--- src/rtl/sr_latch_bank.sv ---
// Purpose : WIDTH independent clocked SR/JK flag channels with input glitch filtering,
//           configurable set=reset=1 resolution, sticky conflict flag and change strobe.
// Latency : FILT+1 rising edges from a stable input pair to q/qbar/changed/conflict.
// Backpressure: none; inputs are level samples and every output is a registered level/pulse.
//
// Ports:
//   clock          rising-edge clock for all state
//   reset_n        asynchronous active-low reset (q=RESET_Q, flags cleared)
//   set[W]         per-channel set request, active high
//   reset[W]       per-channel reset request, active high
//   clear_conflict per-channel write-1-to-clear for the conflict flag (unfiltered)
//   q / qbar       latched state and its registered complement
//   conflict       sticky: a qualified set=1/reset=1 pair was seen
//   changed        one-cycle pulse on the cycle q takes a new value

module sr_latch_bank #(
    parameter int              WIDTH   = 4,
    parameter int              FILT    = 2,
    parameter int              MODE    = 0,
    parameter logic [WIDTH-1:0] RESET_Q = {WIDTH{1'b0}}
) (
    input  logic             clock,
    input  logic             reset_n,
    input  logic [WIDTH-1:0] set,
    input  logic [WIDTH-1:0] reset,
    input  logic [WIDTH-1:0] clear_conflict,
    output logic [WIDTH-1:0] q,
    output logic [WIDTH-1:0] qbar,
    output logic [WIDTH-1:0] conflict,
    output logic [WIDTH-1:0] changed
);

    // FILT is at most 15, so a 4-bit count always fits.
    localparam logic [3:0] FILT_C  = 4'(FILT);
    localparam logic [3:0] FILT_M1 = 4'(FILT - 1);

    for (genvar i = 0; i < WIDTH; i++) begin : g_ch

        logic [1:0] w_p;
        logic [3:0] w_cnt_nxt;
        logic       w_fire_nxt;
        logic       w_q_nxt;
        logic       w_conf_set;
        logic       w_conf_nxt;

        // r_p    : last sampled {set,reset}; also the pair that acts when r_fire is high
        // r_cnt  : consecutive edges r_p has been seen, saturating at FILT
        // r_fire : r_p reached FILT on the previous edge and acts on this one
        logic [1:0] r_p;
        logic [3:0] r_cnt;
        logic       r_fire;
        logic       r_q;
        logic       r_qbar;
        logic       r_conf;
        logic       r_chg;

        assign w_p = {set[i], reset[i]};

        // Qualification filter. A new pair restarts the count at 1; a repeated
        // pair advances it. The fire strobe is raised only on the edge where the
        // count first reaches FILT, so a long hold acts exactly once and the
        // saturated count can never wrap into a second action.
        always_comb begin
            w_cnt_nxt  = 4'd1;
            w_fire_nxt = 1'b0;
            if (w_p == r_p) begin
                if (r_cnt != FILT_C) begin
                    w_cnt_nxt = r_cnt + 4'd1;
                end else begin
                    w_cnt_nxt = r_cnt;
                end
                w_fire_nxt = (r_cnt == FILT_M1);
            end else begin
                // With FILT=1 the first sample of a new pair already qualifies.
                w_fire_nxt = (FILT == 1);
            end
        end

        // Action on a qualified pair. 00 qualifying is a release with no effect.
        always_comb begin
            w_q_nxt    = r_q;
            w_conf_set = 1'b0;
            if (r_fire) begin
                case (r_p)
                    2'b10: w_q_nxt = 1'b1;
                    2'b01: w_q_nxt = 1'b0;
                    2'b11: begin
                        w_conf_set = 1'b1;
                        case (MODE)
                            0:       w_q_nxt = 1'b0;
                            1:       w_q_nxt = 1'b1;
                            2:       w_q_nxt = r_q;
                            default: w_q_nxt = ~r_q;
                        endcase
                    end
                    default: w_q_nxt = r_q;
                endcase
            end
        end

        // A conflict recorded on the same edge as a clear takes priority, so a
        // clear racing a fresh conflict never loses it.
        always_comb begin
            w_conf_nxt = r_conf;
            if (w_conf_set) begin
                w_conf_nxt = 1'b1;
            end else if (clear_conflict[i]) begin
                w_conf_nxt = 1'b0;
            end
        end

        always_ff @(posedge clock or negedge reset_n) begin
            if (!reset_n) begin
                // Filter restarts as "00 already qualified": nothing pending.
                r_p    <= 2'b00;
                r_cnt  <= FILT_C;
                r_fire <= 1'b0;
                r_q    <= RESET_Q[i];
                r_qbar <= ~RESET_Q[i];
                r_conf <= 1'b0;
                r_chg  <= 1'b0;
            end else begin
                r_p    <= w_p;
                r_cnt  <= w_cnt_nxt;
                r_fire <= w_fire_nxt;
                r_q    <= w_q_nxt;
                // Separate complement register keeps qbar glitch-free and
                // never equal to q, whatever the resolution mode does.
                r_qbar <= ~w_q_nxt;
                r_conf <= w_conf_nxt;
                r_chg  <= (w_q_nxt != r_q);
            end
        end

        assign q[i]        = r_q;
        assign qbar[i]     = r_qbar;
        assign conflict[i] = r_conf;
        assign changed[i]  = r_chg;

    end

endmodule

--- config.mk ---
export PLATFORM = asap7
export DESIGN_NAME = sr_latch_bank
export DESIGN_NICKNAME = d
export VERILOG_FILES = /design/src/rtl/sr_latch_bank.sv
export SDC_FILE = /design/constraint.sdc
export NUM_CORES = 1
export LEC_CHECK = 0
export BUFFER_PORTS_ARGS = -buffer_cell BUFx2_ASAP7_75t_R
export CELL_PAD_IN_SITES_DETAIL_PLACEMENT = 1
export CELL_PAD_IN_SITES_GLOBAL_PLACEMENT = 2
export CORE_MARGIN = 1
export CORE_UTILIZATION = 35
export CORNER = TC
export CTS_CLUSTER_SIZE = 24
export DETAILED_ROUTE_END_ITERATION = 16
export PLACE_DENSITY = 0.72
export SYNTH_ARGS = -nofsm -noshare
export SYNTH_HDL_FRONTEND = slang
export SYNTH_SLANG_ARGS = --single-unit
--- constraint.sdc ---
# times in ps, capacitances in fF
create_clock -name clock -period 270 [get_ports clock]
set_input_delay 0 -clock clock [delete_from_list [all_inputs] [get_ports clock]]
set_output_delay 0 -clock clock [all_outputs]
set_load 5 [all_outputs]
==> flow_summary.yaml, run 1 <==
logic_synthesis:
  ys_seq_area_share_pct: 56.9
  syn_inst: 175
  syn_area_per_cell_sq_um: 0.168
  synth_area_sq_um: 29.3
  yosysWarnings: 1
  synth_cell_types: 19
  ys_ff_latch: 44
worst_setup_path:
  arrival_ps: 243
  crit_chain: "XOR2x1 -> AND2x4 -> AND5x2"
  cp-startpoint: "g_ch[1].r_p[0]"
  cpPeakStageDelay_ps: 88
  end_kind: "register"
  critPathKind: "reg -> reg"
  crit_fanout: 6
  rrSetupSlack_ps: 68
  rr_startpoint: "g_ch[1].r_p[0]"
  crit_path_end: "g_ch[1].r_fire"
  crit_path_top_delay_cell: "DFFASRHQNx1"
  reg2reg_to: "g_ch[1].r_fire"
  critPathRequiredTime_ps: 311
  rr_worst_depth: 3
  start_kind: "register"
floorplanning:
  die_area_sq_um: 124
  rows: 33
  core_sq_um: 81.3
  io_pins: 30
  die_h_um: 11.2
  start_util_pct: 36.1
  dieWidth_um: 11.2
pwr:
  power_w: 0.000457
  ir_drop_mv: 2.70
  p_leak_nw: 23.9
  p_per_area_nw_per_um2: 11800
global_routing:
  grt_use_total_pct: 5.07
  grt_max_degree: 25
  grt_pass1_wl_um: 816
  overflow: 0
  grt_pass1_vias: 1858
timing:
  min_period_over_period_pct: 74.9
  maxSlewViolCount: 0
  fin_crit_ps: 202
  clock-skew-final_ps: 5.64
  fmax_ghz: 4.95
  max_slew_margin_pct: 62.6
  finalWorstSetupSlack_ps: 67.8
  rsz0062_at_grt: "no"
  setup_viol: 0
  tns_ps: 0
  hold_viol: 0
  worst_slew_pin_slew_ps: 120
route:
  vias: 1801
  wl_m2_um: 185
  viasPerCell: 5.04
  wl_m3_um: 242
  ant_nets: 0
  first_iter_violations: 31
  route.m4.wl_um: 28
  drt_drc_violations_left: 0
  wl_um: 468
  routedWlPerCell_um: 1.31
  drt_pass1_iterations: 2
outcome:
  outcome: "finished, final reports clean"
cts:
  clock_latency_ps: 55
  cts_resized: 0
  root_buffer: "BUFx2"
  postCtsSetupRepairBufs: 0
  clk_pin_slew_ps: 40
  cts_buffers: 5
  clockBufferDepth: 2
  cts_tree: "done"
  clock-sinks: 44
  cts_hold_buf: 51
  htreeDepth: 2
cells_and_area:
  fin_area_sq_um: 38.6
  nets: 305
  drive_gt1_share_pct: 41.6
  synthToLayoutAreaGrowth_pct: 31.7
  num_antenna_cells: 0
  final_util_pct: 47.5
  num-fill-cells: 535
hold_path:
  hold_path_class: "in -> async"
flow_run:
  maxCapViolCount: 0
placed_design:
  post-place-ws_ps: 69.2
  portBuffers: 29
  place_area_sq_um: 34.2
  place_congestion: 0.520
  dpl.hpwl_um: 327
==> report_power, final <==
group	total, W	internal [W]	switching, W
combinational	0.000152	0.0000679	0.0000842
clock	0.0000981	0.0000381	0.0000600
sequential	0.000207	0.000181	0.0000260
total	0.000457	0.000287	0.000170
==> cell type report <==
cell class,count,area (sq um),share of cell area [%]
clock buffer,7,0.642,1.66
tie,44,1.92,4.98
sequential,44,16.7,43.2
timing repair buffer,82,6.01,15.6
multi-input combinational,80,9.94,25.8
inverter,34,1.49,3.85
tap,66,1.92,4.98
==> worst min path at each step <==
stage                       start               end  slack, ps  cells after the start
after floorplan           reset_n  g_ch[0].r_cnt[1]        -27                      0
after global placement     set[2]    g_ch[2].r_p[1]          7                      1
after detailed placement   set[3]    g_ch[3].r_p[1]          7                      1
after CTS                 reset_n     g_ch[0].r_chg          1                      5
after global routing      reset_n  g_ch[3].r_cnt[2]          5                      5
final                     reset_n  g_ch[3].r_cnt[2]          2                      5
==> cell usage after synthesis <==
library cell	count	area, sq um
AO21x1	1	0.0875
AND2x4	4	0.583
TIEHIx1	1	0.0437
DFFASRHQNx1	44	16.7
AOI21x1	6	0.700
OA21x2	2	0.204
BUFx2	16	1.17
AND5x2	4	1.17
NOR2x1	4	0.350
XOR2x2	12	1.92
AND3x1	13	1.14
OAI22x1	3	0.437
AO32x1	1	0.117
XOR2x1	4	0.700
OR3x1	7	0.612
OAI21x1	9	1.05
AND2x2	4	0.350
INVx1	34	1.49
OR2x2	6	0.525
==> stage by stage <==
stage | std cells | hold WS [ps]
finish | 357 | 2.29
global route | 357 | 4.53
CTS | 357 | 1.23
detailed placement | 299 | 7.39
global placement | 299 | 7.34
floorplan | 218 | -26.7
==> kinds of logic after synthesis <==
kind of cell / after synthesis / share of synthesized area (%)
simple gates: 42 / 16.1
buf+inv: 50 / 9.05
flops: 44 / 56.9
compound gates: 22 / 8.85
other cells: 1 / 0.149
xor+xnor: 16 / 8.95
==> per-layer routing <==
layer / GRT usage, % / up-vias / part of all wire [%]
M7: 0 / - / 0
M1: - / 712 / -
M6: 0 / 0 / 0
M5: 1.53 / 0 / 2.6
M4: 1.89 / 17 / 6.0
M3: 10.7 / 41 / 52
M2: 10.5 / 1031 / 40
==> cell usage in the layout, fill, tap and decap left out, types with 6 or more instances in the layout <==
cell type / count
OR3x1: 7
XOR2x2: 12
OR2x2: 6
TIEHIx1: 44
OAI21x1: 9
AND3x1: 13
BUFx2: 86
DFFASRHQNx1: 44
AOI21x1: 6
INVx1: 34
==> flip-flops by register name, indices dropped and copies added, names as in the netlist <==
signal and cells:
g_ch.r_chg 4, g_ch.r_cnt 16, g_ch.r_conf 4, g_ch.r_fire 4, g_ch.r_p 8, g_ch.r_q 4, g_ch.r_qbar 4
==> critical path, delay by kind of cell (launching register included) <==
family	cells	cell delay, ps
flip-flops	1	88
AND/OR/NAND/NOR	2	65
XOR/XNOR	1	35
No activity file was read; power rests on OpenSTA's default activity.
==> run 2, diff against run 1 <==
PLACE_DENSITY = 0.74   (was 0.72)
clock period = 170 ps   (was 270 ps; I/O delays follow)
==> run 2 against run 1 <==
Worst hold slack better by 0.31 ps. Critical path depth stayed put. Largest cell class unchanged. Clock skew is 0.87 ps lower. Flip-flop and latch count stayed put. Non-clock buffer count is 39 higher. Via count is 11% higher. The flow now finishes with violations (negative setup slack). Clock power is 66% higher. Sequential power is 51% higher. Critical path type unchanged. Worst setup slack worse by 78 ps.
==> flow_summary.yaml, run 2 (synthesis gave the netlist of run 1 again) <==
worst_setup_path:
  crit_chain: "XOR2x2 -> AND2x4 -> AND5x2"
  start_kind: "register"
  cpLargestDelayFamily: "flip-flops"
  cpPeakStageDelay_ps: 70
  path_buf_inv: 0
  critPathKind: "reg -> reg"
  critPathRequiredTime_ps: 207
  arrival_ps: 217
  end_kind: "register"
  crit_path_top_delay_cell: "DFFASRHQNx1"
  crit_fanout: 4
placed_design:
  portBuffers: 29
  dp.cells: 322
  place_congestion: 0.536
  place_area_sq_um: 36.3
  post-place-ws_ps: -8.54
  dpl.hpwl_um: 348
floorplanning:
  rows: 33
  core_sq_um: 81.3
  dieWidth_um: 11.2
  io_pins: 30
  start_util_pct: 36.1
  die_h_um: 11.2
  die_area_sq_um: 124
route:
  route.m4.wl_um: 34
  first_iter_violations: 32
  drt_drc_violations_left: 0
  wl_m3_um: 276
  drt_pass1_iterations: 4
  vias: 1994
  viasPerCell: 5.04
  ant_nets: 0
  wl_um: 518
  wl_m2_um: 187
  routedWlPerCell_um: 1.31
cts:
  clock_latency_ps: 54
  clock-sinks: 44
  clk_pin_slew_ps: 38
  clockBufferDepth: 2
  root_buffer: "BUFx2"
  htreeDepth: 2
  cts_buffers: 5
  cts_tree: "done"
hold_path:
  hold_path_class: "in -> async"
pwr:
  p_leak_nw: 29.7
  ir_drop_mv: 4.61
  p_per_area_nw_per_um2: 18800
cells_and_area:
  layout_common_cells: "BUFx2, BUFx3, DFFASRHQNx1, TIEHIx1, INVx1"
  num_antenna_cells: 0
  finalNonFillerCells: 396
  fin_area_sq_um: 42.3
  synthToLayoutAreaGrowth_pct: 44.3
  largestRegisters: "g_ch.r_cnt: 16 flops, g_ch.r_p: 8 flops"
  max_flop_register: "g_ch.r_cnt"
  num-fill-cells: 562
  drive_gt1_share_pct: 48.8
  nets: 344
  layout_commonest_cell: "BUFx2"
  largest_reg_flops: 16
timing:
  clock-skew-final_ps: 4.76
  hold_viol: 0
  max_slew_margin_pct: 69.1
  fmax_ghz: 5.54
  maxSlewViolCount: 0
  finalWorstSetupSlack_ps: -10.6
  tns_ps: -58.1
  setup_viol: 11
  rsz0062_at_grt: "yes"
  fin_crit_ps: 181
  min_period_over_period_pct: 106
  worst_slew_pin_slew_ps: 98.9
global_routing:
  grt_pass1_vias: 2018
  grt_use_total_pct: 5.37
  overflow: 0
  grt_pass1_wl_um: 861
  grt_max_degree: 19
flow_run:
  maxCapViolCount: 0
outcome:
  outcome: "finished with violations"
  violations: "negative setup slack"
## run 2: cell types whose count changed in the layout (fill, tap and decap cells not counted), sizes merged
cell | previous run | this run
BUF | 89 | 128
## run 2: worst min-delay path, delay by kind of cell
family   cells  cell delay, ps
buf+inv      5              90
## run 2: area by class of cell
type | count | area [sq um] | area share [%]
flip-flops and latches | 44 | 16.7 | 39.4
repair buffers | 121 | 9.62 | 22.7
tie cells | 44 | 1.92 | 4.55
well taps | 66 | 1.92 | 4.55
clock buffers | 7 | 0.714 | 1.69
multi-input cells | 80 | 9.94 | 23.5
inverters | 34 | 1.50 | 3.55
## run 2: worst paths after layout
check | start | cells past startpoint | endpoint | slack [ps]
worst min register to register | g_ch[0].r_fire | 1 | g_ch[0].r_chg | 56
worst max-delay path | g_ch[0].r_p[1] | 3 | g_ch[0].r_fire | -11
worst max register to register | g_ch[0].r_p[1] | 3 | g_ch[0].r_fire | -11
max in group asynchronous | reset_n | 5 | g_ch[0].r_cnt[1] | 84
worst min-delay path | reset_n | 5 | g_ch[2].r_p[1] | 3
min in group clock | clear_conflict[2] | 6 | g_ch[2].r_conf | 8
## run 2: layer usage
| layer | vias to the layer above | part of all wire [%] | track usage, % |
|---|---|---|---|
| M3 | 69 | 53 | 12.0 |
| M7 | - | 0 | 0 |
| M6 | 0 | 0 | 0 |
| M1 | 790 | - | - |
| M4 | 24 | 6.6 | 1.70 |
| M5 | 0 | 3.7 | 1.93 |
| M2 | 1111 | 36 | 10.3 |
## run 2: power by group
| part | switching (W) | total, W | internal [W] |
|---|---|---|---|
| Sequential | 0.0000246 | 0.000312 | 0.000288 |
| Clock | 0.0000933 | 0.000163 | 0.0000695 |
| Combinational | 0.000163 | 0.000320 | 0.000158 |
| Total | 0.000281 | 0.000795 | 0.000515 |
## run 2: timing repair
item	CTS	global route
endpoints found under the hold margin	52	1
resized for setup	4	4
hold buffers	51	1
setup buffers	5	11
setup endpoints to repair	18	26
gates cloned	0	0
pin swaps	12	8
## run 2: stage by stage
step / hold slack (ps) / power, W / utilization [%]
2_1_floorplan: -26.7 / 0.000529 / -
3_3_place_gp: 7.75 / 0.000578 / 44.6
3_5_place_dp: 7.91 / 0.000580 / 44.6
4_1_cts: 1.30 / 0.000779 / 50.7
5_1_grt: 2.35 / 0.000824 / 52.0
6_report: 2.60 / 0.000795 / 52.0
==> run 3, diff against run 2 <==
BUFFER_PORTS_ARGS = -buffer_cell BUFx4_ASAP7_75t_R   (was -buffer_cell BUFx2_ASAP7_75t_R)
==> run 3 against run 2 <==
The flow still finishes with violations (negative setup slack). Cell count shrank 0.25%. Die area is the same. Clock skew grew 1.2 ps. Sequential power is essentially flat. Worst hold slack gained 9.4 ps. Register-to-register slack is essentially flat. Clock power grew 5%. Power grew 4.1%. Non-clock buffer count shrank 2. Via count shrank 2.1%. Routed wire length shrank 1.9%. Worst setup slack gained 0.79 ps. Critical endpoint is now g_ch[2].r_cnt[3]. Largest power group unchanged.
==> flow_summary.yaml, run 3 (synthesis gave the netlist of run 1 again) <==
worst_setup_path:
  path_buf_inv: 0
  critPathRequiredTime_ps: 209
  crit_path_top_delay_cell: "DFFASRHQNx1"
  arrival_ps: 218
  critPathKind: "reg -> reg"
  start_kind: "register"
  crit_chain: "OR3x1 -> XOR2x2 -> AND2x2"
  end_kind: "register"
  cpLargestDelayFamily: "flip-flops"
  cpPeakStageDelay_ps: 71
  crit_fanout: 2
timing:
  maxSlewViolCount: 0
  clock-skew-final_ps: 5.98
  setup_viol: 12
  hold_viol: 0
  max_slew_margin_pct: 50.7
  min_period_over_period_pct: 106
  fmax_ghz: 5.56
  fin_crit_ps: 180
  finalWorstSetupSlack_ps: -9.85
  holdWs_ps: 12.0
  worst_slew_pin_slew_ps: 158
  rsz0062_at_grt: "yes"
cells_and_area:
  synthToLayoutAreaGrowth_pct: 47.2
  largestRegisters: "g_ch.r_cnt: 16 flops, g_ch.r_p: 8 flops"
  nets: 342
  layout_common_cells: "BUFx2, DFFASRHQNx1, TIEHIx1, BUFx3, INVx1"
  final_util_pct: 53.1
  layout_commonest_cell: "BUFx2"
  drive_gt1_share_pct: 48.9
  num_antenna_cells: 0
  multi_input_area_sq_um: 9.94
  largest_reg_flops: 16
  seq_area_sq_um: 16.7
  max_flop_register: "g_ch.r_cnt"
  num-fill-cells: 595
  fin_area_sq_um: 43.2
floorplanning:
  rows: 33
  dieWidth_um: 11.2
  io_pins: 30
  die_h_um: 11.2
  core_sq_um: 81.3
  die_area_sq_um: 124
  start_util_pct: 36.1
global_routing:
  grt_use_total_pct: 5.39
  grt_max_degree: 34
  overflow: 0
  grt_pass1_vias: 1990
  grt_pass1_wl_um: 862
route:
  first_iter_violations: 21
  drt_drc_violations_left: 0
  wl_um: 508
  vias: 1953
  routedWlPerCell_um: 1.29
  drt_pass1_iterations: 2
  ant_nets: 0
  viasPerCell: 4.94
placed_design:
  place_area_sq_um: 36.9
  portBuffers: 29
  place_congestion: 0.508
  dpl.hpwl_um: 333
cts:
  clock_latency_ps: 55
  clk_pin_slew_ps: 43
  htreeDepth: 2
  cts_buffers: 5
  cts_tree: "done"
  clock-sinks: 44
  clockBufferDepth: 2
  root_buffer: "BUFx2"
hold_path:
  hold_path_class: "in -> reg"
outcome:
  violations: "negative setup slack"
  outcome: "finished with violations"
pwr:
  p_leak_nw: 31.4
  p_per_area_nw_per_um2: 19200
  ir_drop_mv: 5.93
flow_run:
  maxCapViolCount: 0
run 3: cell count changes in the layout (fill, tap and decap cells not counted):
cell,previous run,this run
BUFx3,45,37
BUFx2,79,57
BUFx6f,2,6
BUFx4,0,21
INVx2,1,2
INVx1,33,32
INVx3,0,1
BUFx4f,0,3
run 3: what timing repair did:
action | in CTS | in global routing
endpoints found under the setup margin | 22 | 33
endpoints found under the hold margin | 74 | 0
pin swaps | 15 | 5
resized for setup | 9 | 7
setup buffers | 12 | 6
hold buffers | 52 | 0
run 3: cell type report:
| cell class | count | share of cell area (%) |
|---|---|---|
| clock inverters | 1 | 0.169 |
| tie cells | 44 | 4.46 |
| flip-flops and latches | 44 | 38.6 |
| well taps | 66 | 4.46 |
| clock buffers | 7 | 1.65 |
| inverters | 34 | 3.51 |
| repair buffers | 119 | 24.1 |
| multi-input cells | 80 | 23.0 |
run 3: metrics by stage:
stage	TNS (ps)	setup slack, ps	total power, W	cells
after floorplan	-123	-17.3	0.000529	218
after global placement	-17.9	-4.75	0.000599	319
after detailed placement	-31.1	-8.10	0.000600	319
after CTS	-70.3	-11.0	0.000823	391
after global routing	-159	-15.1	0.000859	395
final	-63.2	-9.85	0.000828	395
run 3: worst min-delay path: stages:
cell and delay [ps]:
BUFx2 13, BUFx2 16, BUFx2 16, BUFx4 21, BUFx2 17, OAI22x1 7
run 3: final timing paths:
check | startpoint | to | slack [ps] | cells past startpoint
max | g_ch[2].r_cnt[1] | g_ch[2].r_cnt[3] | -10 | 3
min | clear_conflict[0] | g_ch[0].r_conf | 12 | 6
max reg2reg | g_ch[2].r_cnt[1] | g_ch[2].r_cnt[3] | -10 | 3
min reg2reg | g_ch[3].r_fire | g_ch[3].r_chg | 53 | 1
max in group asynchronous | reset_n | g_ch[1].r_qbar | 56 | 5
min in group asynchronous | reset_n | g_ch[0].r_cnt[0] | 18 | 6
run 3: per-layer routing:
layer	vias to the layer above	share of wire, %	wire length [um]	global-route usage (%)
M1	787	-	-	-
M2	1084	36	185	10.8
M3	59	55	277	11.7
M4	23	5.3	27	1.89
M5	0	3.3	17	1.73
M6	0	0	0	0
M7	-	0	0	0
run 3: where the power goes:
part           switching, W  internal (W)
Combinational      0.000165      0.000180
Clock             0.0000989     0.0000719
Sequential        0.0000252      0.000287
